`src/rtl/alu_pkg.sv`:
```
// Shared types and defaults for the sliced ALU core: opcode and FSM state
// encodings plus the default slice geometry.
package alu_pkg;

    localparam int DEF_WIDTH = 4;
    localparam int DEF_N_ALU = 4;

    typedef enum logic [2:0] {
        OP_ADD = 3'b000,
        OP_SUB = 3'b001,
        OP_AND = 3'b010,
        OP_OR  = 3'b011,
        OP_XOR = 3'b100,
        OP_SHL = 3'b101,
        OP_MUL = 3'b110,
        OP_CMP = 3'b111
    } op_e;

    typedef enum logic [1:0] {
        ST_IDLE = 2'd0,
        ST_EXEC = 2'd1,
        ST_MUL  = 2'd2,
        ST_HOLD = 2'd3
    } state_e;

endpackage

```
`src/rtl/alu_core_if.sv`:
```
// Operand/result bus of the ALU core. Both sides use valid/ready: a transfer
// happens on a rising edge where valid and ready are both high (and enable is high).
interface alu_core_if #(
    parameter int DW = 16
);
    import alu_pkg::*;

    logic          enable;
    logic          in_valid;
    logic          in_ready;
    logic [DW-1:0] a;
    logic [DW-1:0] b;
    logic [2:0]    select;
    logic          out_valid;
    logic          out_ready;
    logic [2*DW-1:0] out;
    logic          carry_out;
    logic          sign_bit;
    logic          a_greater;
    logic          a_equal;
    logic          a_less;
    state_e        dbg_state;

    modport master (
        output enable, in_valid, a, b, select, out_ready,
        input  in_ready, out_valid, out, carry_out, sign_bit,
        input  a_greater, a_equal, a_less, dbg_state
    );

    modport slave (
        input  enable, in_valid, a, b, select, out_ready,
        output in_ready, out_valid, out, carry_out, sign_bit,
        output a_greater, a_equal, a_less, dbg_state
    );

endinterface

```
`src/rtl/alu_mul_iter.sv`:
```
// Unsigned shift-add multiplier: one partial product per enabled cycle,
// DW steps after start, then done stays high until the next start.
module alu_mul_iter #(
    parameter int DW = 16
) (
    input  logic          clk,
    input  logic          arst,
    input  logic          en_i,
    input  logic          start_i,
    input  logic [DW-1:0] a_i,
    input  logic [DW-1:0] b_i,
    output logic          busy_o,
    output logic          done_o,
    output logic [2*DW-1:0] prod_o
);
    localparam int CW = (DW > 1) ? $clog2(DW) : 1;
    localparam logic [CW-1:0] LAST = CW'(DW - 1);

    logic [2*DW-1:0] mcand_q;
    logic [2*DW-1:0] acc_q, acc_d;
    logic [DW-1:0]   mplier_q;
    logic [CW-1:0]   count_q;
    logic            busy_q;
    logic            done_q;

    assign acc_d = mplier_q[0] ? (acc_q + mcand_q) : acc_q;

    always_ff @(posedge clk or negedge arst) begin
        if (!arst) begin
            mcand_q  <= '0;
            acc_q    <= '0;
            mplier_q <= '0;
            count_q  <= '0;
            busy_q   <= 1'b0;
            done_q   <= 1'b0;
        end else if (en_i) begin
            if (start_i) begin
                mcand_q  <= {{DW{1'b0}}, a_i};
                mplier_q <= b_i;
                acc_q    <= '0;
                count_q  <= '0;
                busy_q   <= 1'b1;
                done_q   <= 1'b0;
            end else if (busy_q) begin
                acc_q    <= acc_d;
                mcand_q  <= mcand_q << 1;
                mplier_q <= mplier_q >> 1;
                count_q  <= count_q + 1'b1;
                if (count_q == LAST) begin
                    busy_q <= 1'b0;
                    done_q <= 1'b1;
                end
            end
        end
    end

    assign busy_o = busy_q;
    assign done_o = done_q;
    assign prod_o = acc_q;

endmodule

```
`src/rtl/alu_core.sv`:
```
// Handshaked ALU: single-cycle logic/arith ops, iterative multiply, results
// registered and held in HOLD until the consumer takes them.
module alu_core
    import alu_pkg::*;
#(
    parameter int WIDTH = DEF_WIDTH,
    parameter int N_ALU = DEF_N_ALU
) (
    input logic       clk,
    input logic       arst,
    alu_core_if.slave bus
);
    localparam int DW = WIDTH * N_ALU;

    state_e state_q, state_d;
    op_e    op_q, op_in;
    logic [DW-1:0] a_q, b_q;
    logic          rdy_en_q;

    logic [2*DW-1:0] out_q, out_d;
    logic carry_q, carry_d, sign_q, sign_d;
    logic gt_q, gt_d, eq_q, eq_d, lt_q, lt_d;
    logic [DW:0] sum;

    logic accept, load_res, mul_start;
    logic mul_busy, mul_done;
    logic [2*DW-1:0] mul_prod;

    assign op_in = op_e'(bus.select);

    // rdy_en_q keeps in_ready low until the first edge after reset release.
    assign bus.in_ready = bus.enable && rdy_en_q &&
                          ((state_q == ST_IDLE) || (state_q == ST_HOLD && bus.out_ready));
    assign accept = bus.in_valid && bus.in_ready;

    always_ff @(posedge clk or negedge arst) begin
        if (!arst) state_q <= ST_IDLE;
        else       state_q <= state_d;
    end

    always_comb begin
        state_d   = state_q;
        load_res  = 1'b0;
        mul_start = 1'b0;
        if (bus.enable) begin
            case (state_q)
                ST_IDLE, ST_HOLD: begin
                    if (accept) begin
                        state_d   = (op_in == OP_MUL) ? ST_MUL : ST_EXEC;
                        mul_start = (op_in == OP_MUL);
                    end else if (state_q == ST_HOLD && bus.out_ready) begin
                        state_d = ST_IDLE;
                    end
                end
                ST_EXEC: begin
                    state_d  = ST_HOLD;
                    load_res = 1'b1;
                end
                ST_MUL: begin
                    if (mul_done && !mul_busy) begin
                        state_d  = ST_HOLD;
                        load_res = 1'b1;
                    end
                end
                default: state_d = ST_IDLE;
            endcase
        end
    end

    always_comb begin
        sum     = {1'b0, a_q} + {1'b0, b_q};
        out_d   = '0;
        carry_d = 1'b0;
        sign_d  = 1'b0;
        gt_d    = (a_q > b_q);
        eq_d    = (a_q == b_q);
        lt_d    = (a_q < b_q);
        case (op_q)
            OP_ADD: begin
                out_d   = {{DW{1'b0}}, sum[DW-1:0]};
                carry_d = sum[DW];
            end
            OP_SUB: begin
                if (lt_d) begin
                    out_d   = {{DW{1'b0}}, b_q - a_q};
                    sign_d  = 1'b1;
                    carry_d = 1'b1;
                end else begin
                    out_d = {{DW{1'b0}}, a_q - b_q};
                end
            end
            OP_AND:  out_d = {{DW{1'b0}}, a_q & b_q};
            OP_OR:   out_d = {{DW{1'b0}}, a_q | b_q};
            OP_XOR:  out_d = {{DW{1'b0}}, a_q ^ b_q};
            OP_SHL:  out_d = {{DW{1'b0}}, a_q} << b_q[3:0];
            OP_MUL:  out_d = mul_prod;
            default: out_d = '0;
        endcase
    end

    always_ff @(posedge clk or negedge arst) begin
        if (!arst) begin
            rdy_en_q <= 1'b0;
            a_q      <= '0;
            b_q      <= '0;
            op_q     <= OP_ADD;
            out_q    <= '0;
            carry_q  <= 1'b0;
            sign_q   <= 1'b0;
            gt_q     <= 1'b0;
            eq_q     <= 1'b0;
            lt_q     <= 1'b0;
        end else begin
            rdy_en_q <= 1'b1;
            if (accept) begin
                a_q  <= bus.a;
                b_q  <= bus.b;
                op_q <= op_in;
            end
            if (load_res) begin
                out_q   <= out_d;
                carry_q <= carry_d;
                sign_q  <= sign_d;
                gt_q    <= gt_d;
                eq_q    <= eq_d;
                lt_q    <= lt_d;
            end
        end
    end

    alu_mul_iter #(.DW(DW)) u_mul (
        .clk     (clk),
        .arst    (arst),
        .en_i    (bus.enable),
        .start_i (mul_start),
        .a_i     (bus.a),
        .b_i     (bus.b),
        .busy_o  (mul_busy),
        .done_o  (mul_done),
        .prod_o  (mul_prod)
    );

    assign bus.out_valid = (state_q == ST_HOLD);
    assign bus.out       = out_q;
    assign bus.carry_out = carry_q;
    assign bus.sign_bit  = sign_q;
    assign bus.a_greater = gt_q;
    assign bus.a_equal   = eq_q;
    assign bus.a_less    = lt_q;
    assign bus.dbg_state = state_q;

endmodule
```
`src/flat_wrapper.sv`:
```
// flat-port wrapper written by rule: the top's interface ports become plain ports
module alu_core_flat import alu_pkg::*;
#(
    parameter int WIDTH = DEF_WIDTH,
    parameter int N_ALU = DEF_N_ALU
)
  (clk, arst, bus_enable, bus_in_valid, bus_a, bus_b, bus_select, bus_out_ready, bus_in_ready, bus_out_valid, bus_out, bus_carry_out, bus_sign_bit, bus_a_greater, bus_a_equal, bus_a_less, bus_dbg_state);
  alu_core_if bus_i ();
  input logic clk;
  input logic arst;
  input wire logic [$bits(bus_i.enable)-1:0] bus_enable;
  input wire logic [$bits(bus_i.in_valid)-1:0] bus_in_valid;
  input wire logic [$bits(bus_i.a)-1:0] bus_a;
  input wire logic [$bits(bus_i.b)-1:0] bus_b;
  input wire logic [$bits(bus_i.select)-1:0] bus_select;
  input wire logic [$bits(bus_i.out_ready)-1:0] bus_out_ready;
  output wire logic [$bits(bus_i.in_ready)-1:0] bus_in_ready;
  output wire logic [$bits(bus_i.out_valid)-1:0] bus_out_valid;
  output wire logic [$bits(bus_i.out)-1:0] bus_out;
  output wire logic [$bits(bus_i.carry_out)-1:0] bus_carry_out;
  output wire logic [$bits(bus_i.sign_bit)-1:0] bus_sign_bit;
  output wire logic [$bits(bus_i.a_greater)-1:0] bus_a_greater;
  output wire logic [$bits(bus_i.a_equal)-1:0] bus_a_equal;
  output wire logic [$bits(bus_i.a_less)-1:0] bus_a_less;
  output wire logic [$bits(bus_i.dbg_state)-1:0] bus_dbg_state;
  assign bus_i.enable = bus_enable;
  assign bus_i.in_valid = bus_in_valid;
  assign bus_i.a = bus_a;
  assign bus_i.b = bus_b;
  assign bus_i.select = bus_select;
  assign bus_i.out_ready = bus_out_ready;
  assign bus_in_ready = bus_i.in_ready;
  assign bus_out_valid = bus_i.out_valid;
  assign bus_out = bus_i.out;
  assign bus_carry_out = bus_i.carry_out;
  assign bus_sign_bit = bus_i.sign_bit;
  assign bus_a_greater = bus_i.a_greater;
  assign bus_a_equal = bus_i.a_equal;
  assign bus_a_less = bus_i.a_less;
  assign bus_dbg_state = bus_i.dbg_state;
  alu_core #(.WIDTH(WIDTH), .N_ALU(N_ALU)) u_core (.clk(clk), .arst(arst), .bus(bus_i));
endmodule
```
`config.mk`:
```
export PLATFORM = ihp-sg13g2
export DESIGN_NAME = alu_core_flat
export DESIGN_NICKNAME = d
export VERILOG_FILES = /design/src/rtl/alu_pkg.sv /design/src/rtl/alu_core_if.sv /design/src/rtl/alu_mul_iter.sv /design/src/rtl/alu_core.sv /design/src/flat_wrapper.sv
export SDC_FILE = /design/constraint.sdc
export NUM_CORES = 1
export LEC_CHECK = 0
export BUFFER_PORTS_ARGS = -buffer_cell sg13g2_buf_2
export CORE_ASPECT_RATIO = 1.5
export CORE_UTILIZATION = 50
export CTS_BUF_LIST = sg13g2_buf_4
export CTS_CLUSTER_SIZE = 5
export DETAILED_ROUTE_END_ITERATION = 12
export GPL_TIMING_DRIVEN = 0
export PLACE_DENSITY = 0.68
export SYNTH_ARGS = -nofsm -noshare
export SYNTH_HDL_FRONTEND = slang
export SYNTH_HIERARCHICAL = 1
export SYNTH_SLANG_ARGS = --single-unit
```
`constraint.sdc`:
```
create_clock -name clk -period 2.96 [get_ports clk]
set_clock_uncertainty 0.05 [all_clocks]
set_input_delay 0.148 -clock clk [delete_from_list [all_inputs] [get_ports clk]]
set_output_delay 0.148 -clock clk [all_outputs]
set_load 0.02 [all_outputs]
```
# --- Word-level counts from Yosys, hierarchy flattened ---
# Index checks and enable logic that the tools add are counted.
op_classes:
  n_shift: 1
  n_lt_le_gt_ge: 2
  muxes: 31
  add_sub_neg: 5
  bitwise_logic: 3
  n_reduce_logical: 17
  eq_ne: 14
op_table:
  columns: ["cell", "n"]
  rows:
  - ["case mux 32 bit (7 select lines)", 1]
  - ["two-way mux 32 bit", 5]
  - ["two-way mux 16 bit", 3]
  - ["adder 32 bit", 1]
  - ["<< shifter 16 x 4 -> 32 bit", 1]
  - ["subtractor 16 bit", 2]
  - ["adder 16 x 16 -> 17 bit", 1]
  - ["bitwise AND 16 bit", 1]
  - ["== test 16 bit", 1]
  - ["greater-than comparator 16 bit", 1]
  - ["< comparator 16 bit", 1]
  - ["OR 16 bit", 1]
  - ["bitwise XOR 16 bit", 1]
  - ["two-way mux 1 bit", 13]
  - ["== test 3 bit, second input constant", 4]
  - ["AND reduction 3 bit", 3]
  - ["two-way mux 2 bit", 4]
  - ["two-way mux 4 bit", 2]
  - ["== test 3 x 2 -> 1 bit, second input constant", 2]
  - ["case mux 2 bit (3 select lines)", 1]
  - ["nonzero test 2 bit", 3]
  - ["logical AND 1 bit", 5]
  - ["adder 4 x 1 -> 4 bit, second input constant", 1]
  - ["== test 2 bit, second input constant", 2]
  - ["other kinds (12)", 13]
word_totals:
  input_bits: 40
  wordCells: 90
  reg_bits: 161
  output_inout_bits: 41

# --- Longest topological paths before layout ---
# Gate-level depths: netlist of the first run.
logic_depth:
  depth_word: 10
  mapped_depth: 17

# --- Modules after synthesis ---
# The synthesis of the first run kept the hierarchy.
modules_own_cells:
  columns: ["mod", "n_inst", "seq_area_each_um2", "area_per_inst_um2", "cells_per_inst"]
  rows:
  - ["alu_core", 1, 3674.2, 12543.4, 955]
  - ["alu_mul_iter", 1, 4213.0, 10348.3, 735]

# --- Worst setup path after synthesis of the first run ---
# OpenSTA, ideal clock, no wires.
synth_timing:
  path_kind: "register to register"
  start: "register u_core.state_q[1] (netlist: u_core/bus.dbg_state[1])"
  end: "register u_core.u_mul.acc_q[14] (netlist: u_core/u_mul/prod_o[14])"
  setup_ns: 0.118
  period_less_slack_ns: 2.260
  slack_ns: 0.700
  path_stages_with_launch: 18
  arrival_time_ns: 2.092
  cell_sequence: "dfrbpq_1 > buf_1 > nand3_1 > o21ai_1 > and3_1 > nand2_1 > buf_1 > nor2_1 > buf_1 > inv_1 > and3_1 > buf_1 > and2_1 > buf_1 > buf_1 > buf_2 > a21oi_1 > nor2b_2"
synth_via:
  elab_chain_len: 10
  elab_cells_between_ends: 14
  cone_classes: "eq/ne (1); mux (4); reduce/logical (9)"
synth_rtl:
  columns: ["element", "line", "rtl"]
  rows:
  - ["start, declared", "alu_core.sv:15", "state_e state_q, state_d;"]
  - ["start signal, assigned", "alu_core.sv:38", "else state_q <= state_d;"]
  - ["== test 2 bit", "alu_core.sv:33", "((state_q == ST_IDLE) || (state_q == ST_HOLD && bus.out_ready));"]
  - ["logical AND 1 bit", "alu_core.sv:33", null]
  - ["logical OR 1 bit (*)", "alu_core.sv:33", null]
  - ["logical AND 1 bit (*)", "alu_core.sv:32", "assign bus.in_ready = bus.enable && rdy_en_q &&"]
  - ["net bus_in_ready", "flat_wrapper.sv:17", "output wire logic [$bits(bus_i.in_ready)-1:0] bus_in_ready;"]
  - ["logical AND 1 bit (*)", "alu_core.sv:34", "assign accept = bus.in_valid && bus.in_ready;"]
  - ["two-way mux 1 bit (*)", "alu_core.sv:48", "if (accept) begin"]
  - ["two-way mux 1 bit (*)", "alu_core.sv:46", "case (state_q)"]
  - ["two-way mux 1 bit (*)", "alu_core.sv:45", "if (bus.enable) begin"]
  - ["net u_core.mul_start", "alu_core.sv:25", "logic accept, load_res, mul_start;"]
  - ["nonzero test 2 bit (no source line)", null, null]
  - ["AND reduction 3 bit (no source line)", null, null]
  - ["end signal, assigned", "alu_mul_iter.sv:31", "acc_q <= '0;"]
  - ["end signal, assigned", "alu_mul_iter.sv:40", "acc_q <= '0;"]
  - ["end signal, assigned", "alu_mul_iter.sv:45", "acc_q <= acc_d;"]
  - ["end, declared", "alu_mul_iter.sv:20", "logic [2*DW-1:0] acc_q, acc_d;"]
# The timed path passes the listed nets; every way through them passes the cells marked *.
# A chain may end at the register's enable or synchronous reset.

# --- Worst setup path after layout of the first run ---
layout_timing:
  start: "register u_core.b_q[2]"
  end: "register u_core.out_q[2] (netlist: u_core/bus.out[2])"
layout_via:
  elab_chain_len: 3
  elab_cells_between_ends: 10
  cone_classes: "add/sub (3); order compare (1); shift (1); mux (2); bitwise (3)"
layout_rtl:
  columns: ["element", "line", "rtl"]
  rows:
  - ["start, declared", "alu_core.sv:17", "logic [DW-1:0] a_q, b_q;"]
  - ["start signal, assigned", "alu_core.sv:117", "b_q <= bus.b;"]
  - ["subtractor 16 bit (tied with other cells)", "alu_core.sv:89", "out_d = {{DW{1'b0}}, a_q - b_q};"]
  - ["two-way mux 16 bit", "alu_core.sv:84", "if (lt_d) begin"]
  - ["case mux 32 bit (7 select lines) (*)", "alu_core.sv:78", "case (op_q)"]
  - ["end signal, assigned", "alu_core.sv:121", "out_q <= out_d;"]
  - ["end, declared", "alu_core.sv:20", "logic [2*DW-1:0] out_q, out_d;"]
# Every way passes the cells marked *; elsewhere a longest branch is shown, timed or not.

==> results of run 1 <==
[sequential cells by signal, summed over array words and instances (netlist names), 2 cells and up]
register               flops
u_core/a_q                16
u_core/b_q                16
u_core/bus.dbg_state       2
u_core/bus.out            32
u_core/op_q                3
u_core/u_mul/count_q       4
u_core/u_mul/mcand_q      32
u_core/u_mul/mplier_q     16
u_core/u_mul/prod_o       32
[metal layers]
metal	global-route usage, %	wire length, µm
Metal5	0	131
Metal4	4.06	10100
Metal3	17.5	23700
Metal2	37.4	32600
[timing repair]
| action | 4_1_cts | 5_1_grt |
|---|---|---|
| pin swaps | 2 | 4 |
| hold buffers | 37 | 0 |
| setup buffers | 2 | 8 |
| setup endpoints to repair | 31 | 33 |
| gates resized for setup | 9 | 10 |
| endpoints found under the hold margin | 69 | 0 |
[cells by family (layout without fill, tap and decap cells)]
group | Yosys count | in the layout | synth area share (%)
simple gates | 626 | 626 | 23.8
xor+xnor | 55 | 55 | 3.49
mux | 84 | 84 | 6.67
flops | 161 | 161 | 34.5
compound gates | 506 | 506 | 22.7
other cells | 1 | 1 | 0.0317
buf+inv | 257 | 564 | 8.85
[worst reg2reg max path, delay by kind of cell (launching register included)]
| kind | cells | stage delay, ns |
|---|---|---|
| buf+inv | 7 | 0.86 |
| flops | 1 | 0.18 |
| mux | 1 | 0.19 |
| xor+xnor | 1 | 0.14 |
| simple gates | 1 | 0.13 |
| compound gates | 6 | 1.13 |
[path summary, 6_finish.rpt]
path | end | slack [ns]
max | u_core/bus.out[2]$_DFFE_PN0P_ | 0.15
min | u_core/bus.dbg_state[0]$_DFFE_PN0P_ | 0.15
max reg2reg | u_core/bus.out[2]$_DFFE_PN0P_ | 0.15
min reg2reg | u_core/bus.out[2]$_DFFE_PN0P_ | 0.24
max in group asynchronous | u_core/bus.out[27]$_DFFE_PN0P_ | 1.83
min in group asynchronous | u_core/u_mul/prod_o[18]$_DFFE_PN0P_ | 0.22
[report_power, final]
group	internal, W	switching [W]
sequential	0.00365	0.000160
combinational	0.00249	0.00401
clock	0.000606	0.000581
[cells in the mapped netlist (all sizes together) (4+ instances only)]
library cell	n	share of area, %
nand4	19	0.90
nor4	17	0.95
nor3	59	2.5
nand3	42	1.7
inv	91	2.2
nand3b	8	0.44
nor2b	39	1.6
or4	4	0.25
xnor2	34	2.2
a22oi	62	2.9
a221oi	55	3.5
nand2b	33	1.3
buf	166	6.7
xor2	21	1.3
a21oi	123	4.9
dfrbpq	161	34
or2	22	0.87
nand2	192	6.1
and2	58	2.3
and3	9	0.50
a21o	52	2.9
mux2	84	6.7
or3	16	0.89
o21ai	214	8.5
nor2	105	3.3
[metrics by stage]
stage	area, µm²	utilization (%)	total power, W	setup slack, ns	instances
after floorplan	22900	-	0.00807	0.700	1690
after global placement	23600	52.7	0.00970	-0.0902	1769
after detailed placement	24600	54.8	0.0101	-0.684	1900
after CTS	25900	57.9	0.0113	0.0120	1989
after global routing	26000	58.1	0.0121	-0.0203	1997
final	26000	58.1	0.0115	0.150	1997
[area by class of cell]
cell class / instances / area share, %
multi-input combinational: 1271 / 49.9
tie: 1 / 0.0279
timing repair buffer: 257 / 9.26
inverter: 91 / 1.91
buffer: 166 / 5.88
clock buffer: 49 / 2.73
clock inverter: 1 / 0.0209
sequential: 161 / 30.3
==> results.py, run 1 <==
metrics = {
    "min_path": {
        "whs_path_depth": 6,
        "holdCritPathClass": "in2reg",
        "hp-start": "bus_in_valid",
    },
    "finish": {
        "syn2layout_area_growth_pct": 13.7,
        "multi_input_area_um2": 13000,
        "fill_cells": 2578,
        "num-nets-final": 2038,
        "drive_gt1_share_pct": 10.7,
        "antenna_cells": 0,
        "final_common_cell": "buf_1",
        "final_cell_mix": "240 x buf_1, 214 x o21ai_1, 190 x nand2_1",
        "regArea_um2": 7890,
    },
    "power_and_ir_drop": {
        "worst_ir_drop_vdd_v": 0.0179,
        "cellPowerDensity_nw_per_um2": 442,
        "p_leak_nw": 1290,
    },
    "synth": {
        "synth_cell_types": 40,
        "ys.flop_type": "dfrbpq_1",
        "synthesis.nets": 1730,
        "synth-seq-cells": 161,
        "syn_area_um2": 22900,
        "synth.avg_cell_area_um2": 13.5,
        "synth_warnings": 5,
        "netlist_instances": 1690,
        "yosysSeqAreaShare_pct": 34.5,
    },
    "outcome": {
        "status": "finished with violations",
        "violations": "max-fanout violations",
    },
    "timing": {
        "maxSlewViolCount": 0,
        "finalSetupTns_ns": 0,
        "drv_fanout": 1,
        "period_share_pct": 94.9,
        "tightest_slew_ns": 0.633,
        "max_freq_ghz": 0.356,
        "finalHoldViolCount": 0,
        "period_minus_slack_ns": 2.81,
        "holdWs_ns": 0.154,
        "setup_violations": 0,
        "max-slew-margin-rel_pct": 74.7,
    },
    "worst_setup_path": {
        "path_cells": "buf_4 > inv_1 > buf_1 > a221oi_1 > a221oi_1 > buf_2 > o21ai_1 > nand3_1 > buf_4 > a21o_1 > buf_8 > buf_2 > mux2_1 > xnor2_1 > a221oi_1 > o21ai_1",
        "crit_top_cell": "a221oi_1",
        "critPathTopFamily": "compound AO/OA/AOI/OAI gates",
        "cpPeakStageDelay_ns": 0.41,
        "cp_slowest_cell": "a221oi_1",
        "worstPathMaxFanout": 8,
        "crit_arrival_ns": 3.04,
        "worst_ep_required_time_ns": 3.19,
        "cp_num_buf_inv": 7,
        "path_class": "reg2reg",
        "endpoint_kind": "register",
        "start_kind": "register",
        "worstSetupStartpoint": "u_core/b_q[2]$_DFFE_PN0P_",
        "cp_num_cells": 16,
        "worst_r2r_path_depth": 16,
        "regToRegStartpoint": "u_core/b_q[2]$_DFFE_PN0P_",
    },
    "place": {
        "hpwl_um": 54100,
        "gp_congestion": 0.514,
        "io_buffers": 79,
    },
    "clock_network": {
        "clk_pin_slew_worst_paths_ns": 0.05,
        "numCtsBuffers": 49,
        "htree_num_levels": 5,
        "clock_path_buffers": 3,
        "cts.sink_count": 161,
        "clock_latency_ns": 0.42,
        "cts_tree": "built",
        "cts-root-buf": "buf_4",
    },
    "floorplanning": {
        "rows": 68,
        "num_tap_cells": 0,
        "core_um2": 44800,
        "die_w_um": 210,
        "io_pins": 81,
        "die_y_um": 297,
        "dieArea_um2": 62300,
        "floorplan.initialDensity_pct": 51.1,
    },
    "global_route": {
        "grt_max_degree": 17,
        "grt_first_pass_wirelength_um": 97800,
        "grt-ovfl-total": 0,
        "grt_pass1_vias": 13100,
        "antenna_found_initial": 0,
        "gr-usage-all-layers_pct": 14.1,
    },
    "route": {
        "drc": 0,
        "wire_per_inst_um": 33.3,
        "drt-initial-drc-count": 1535,
        "via_count": 14200,
        "dr.pass1.iters": 5,
        "drt-total-wl_um": 66600,
        "final_antenna_net_count": 0,
        "via_per_inst": 7.10,
    },
    "job": {
        "maxCapViolCount": 0,
    },
}
Note: power is estimated with default switching activity, not from simulation.
==> run 2, diff against run 1 <==
PLACE_DENSITY = 0.65   (was 0.68)
==> results.py, run 2 (same netlist as run 1, synthesis figures left out) <==
metrics = {
    "worst_setup_path": {
        "cp_num_buf_inv": 13,
        "path_cells": "buf_1 > nand3_1 > o21ai_1 > and3_1 > nand2_1 > buf_1 > buf_8 > nor2_1 > buf_1 > inv_1 > buf_4 > and3_2 > buf_8 > and2_1 > buf_1 > buf_4 > buf_1 > buf_4 > buf_2 > buf_2 > nand2_1 > o21ai_1",
        "crit_arrival_ns": 2.98,
        "worst_ep_required_time_ns": 3.20,
        "cpPeakStageDelay_ns": 0.20,
        "endpoint_kind": "register",
        "start_kind": "register",
        "critPathTopFamily": "buffers and inverters",
        "cp_slowest_cell": "and3_2",
        "path_class": "reg2reg",
        "worstPathMaxFanout": 8,
        "crit_top_cell": "buf_1",
    },
    "global_route": {
        "gr-usage-all-layers_pct": 14.4,
        "antenna_found_initial": 0,
        "grt_first_pass_wirelength_um": 99600,
        "grt-ovfl-total": 0,
        "grt_max_degree": 17,
        "grt_pass1_vias": 13100,
    },
    "clock_network": {
        "cts.sink_count": 161,
        "htree_num_levels": 5,
        "numCtsBuffers": 49,
        "cts-root-buf": "buf_4",
        "clock_latency_ns": 0.42,
        "clock_path_buffers": 3,
        "clk_pin_slew_worst_paths_ns": 0.05,
        "cts_tree": "built",
    },
    "timing": {
        "fin_ws_ns": 0.216,
        "drv_fanout": 1,
        "max_freq_ghz": 0.364,
        "finalHoldViolCount": 0,
        "setup_violations": 0,
        "period_share_pct": 92.7,
        "period_minus_slack_ns": 2.74,
        "max-slew-margin-rel_pct": 73.7,
        "maxSlewViolCount": 0,
        "rsz0062_at_grt": "no",
        "holdWs_ns": 0.149,
        "finalSetupTns_ns": 0,
        "tightest_slew_ns": 0.659,
    },
    "route": {
        "drt-initial-drc-count": 1543,
        "final_antenna_net_count": 0,
        "wire_per_inst_um": 34.5,
        "dr.pass1.iters": 5,
        "drt-total-wl_um": 68800,
        "via_per_inst": 7.20,
        "drc": 0,
        "via_count": 14400,
    },
    "floorplanning": {
        "rows": 68,
        "floorplan.initialDensity_pct": 51.1,
        "dieArea_um2": 62300,
        "io_pins": 81,
        "die_w_um": 210,
        "core_um2": 44800,
        "num_tap_cells": 0,
        "die_y_um": 297,
    },
    "power_and_ir_drop": {
        "cellPowerDensity_nw_per_um2": 442,
        "p_leak_nw": 1290,
        "worst_ir_drop_vdd_v": 0.00783,
        "power_w": 0.0115,
    },
    "finish": {
        "final_cell_mix": "241 x buf_1, 214 x o21ai_1, 190 x nand2_1",
        "num-nets-final": 2039,
        "drive_gt1_share_pct": 10.7,
        "syn2layout_area_growth_pct": 13.8,
        "antenna_cells": 0,
        "final_common_cell": "buf_1",
    },
    "place": {
        "dpl_worst_slack_ns": -0.743,
        "hpwl_um": 55700,
        "gp_congestion": 0.515,
        "io_buffers": 79,
    },
    "min_path": {
        "holdCritPathClass": "in2reg",
    },
    "outcome": {
        "violations": "max-fanout violations",
        "status": "finished with violations",
    },
    "job": {
        "maxCapViolCount": 0,
    },
}
[run 2: changes by cell type in the layout (fill, tap and decap cells not counted), sizes merged]
| cell | previous run | this run |
|---|---|---|
| dlygate4sd3 | 37 | 38 |
[run 2: per-stage QoR]
stage / instances / utilization, % / cell area (µm²)
3_3_place_gp: 1769 / 52.7 / 23600
4_1_cts: 1989 / 57.9 / 26000
6_report: 1998 / 58.2 / 26100
5_1_grt: 1998 / 58.2 / 26100
2_1_floorplan: 1690 / - / 22900
3_5_place_dp: 1901 / 54.9 / 24600
[run 2: timing repair]
item,4_1_cts,5_1_grt
resized for setup,12,7
pin swaps,1,5
cloned,0,0
setup endpoints to repair,33,27
setup buffers,0,10
hold buffers,38,0
endpoints found under the hold margin,68,0
[run 2: final cells by class]
cell class,instances,area (µm²)
buffer,165,1520
clock buffer,49,711
clock inverter,1,5.44
fill,2558,18700
inverter,91,497
multi-input combinational,1271,13000
sequential,161,7890
tie,1,7.26
timing repair buffer,259,2440
[run 2: worst paths after layout]
kind	start	to	slack (ns)	depth (start not counted)
setup / recovery	u_core/bus.dbg_state[0]$_DFFE_PN0P_	u_core/u_mul/prod_o[28]$_DFFE_PN0P_	0.22	22
hold / removal	bus_in_valid	u_core/a_q[11]$_DFFE_PN0P_	0.15	5
setup reg to reg	u_core/bus.dbg_state[0]$_DFFE_PN0P_	u_core/u_mul/prod_o[28]$_DFFE_PN0P_	0.22	22
hold reg to reg	u_core/bus.out[2]$_DFFE_PN0P_	u_core/bus.out[2]$_DFFE_PN0P_	0.23	2
max in group asynchronous	arst	u_core/u_mul/mcand_q[11]$_DFFE_PN0P_	1.88	5
min in group asynchronous	arst	u_core/bus.out[8]$_DFFE_PN0P_	0.17	2
[run 2: per-layer routing]
metal,vias up,wire [µm],global-route usage [%]
Metal1,6638,-,-
Metal2,6652,32300,38.1
Metal3,1065,25100,18.5
Metal4,30,11200,3.73
Metal5,-,242,0
[run 2: report_power, final]
part,total [W],internal (W),switching (W)
clock,0.00118,0.000606,0.000574
combinational,0.00652,0.00250,0.00401
sequential,0.00382,0.00365,0.000171
[run 2: worst reg2reg max path, stage by stage, from the launching register on]
cell	delay (ns)
dfrbpq_1	0.18
buf_1	0.13
nand3_1	0.07
o21ai_1	0.05
and3_1	0.10
nand2_1	0.04
buf_1	0.11
buf_8	0.12
nor2_1	0.09
buf_1	0.12
inv_1	0.09
buf_4	0.15
and3_2	0.20
buf_8	0.11
and2_1	0.09
buf_1	0.09
buf_4	0.14
buf_1	0.11
buf_4	0.15
buf_2	0.11
buf_2	0.15
nand2_1	0.08
o21ai_1	0.09
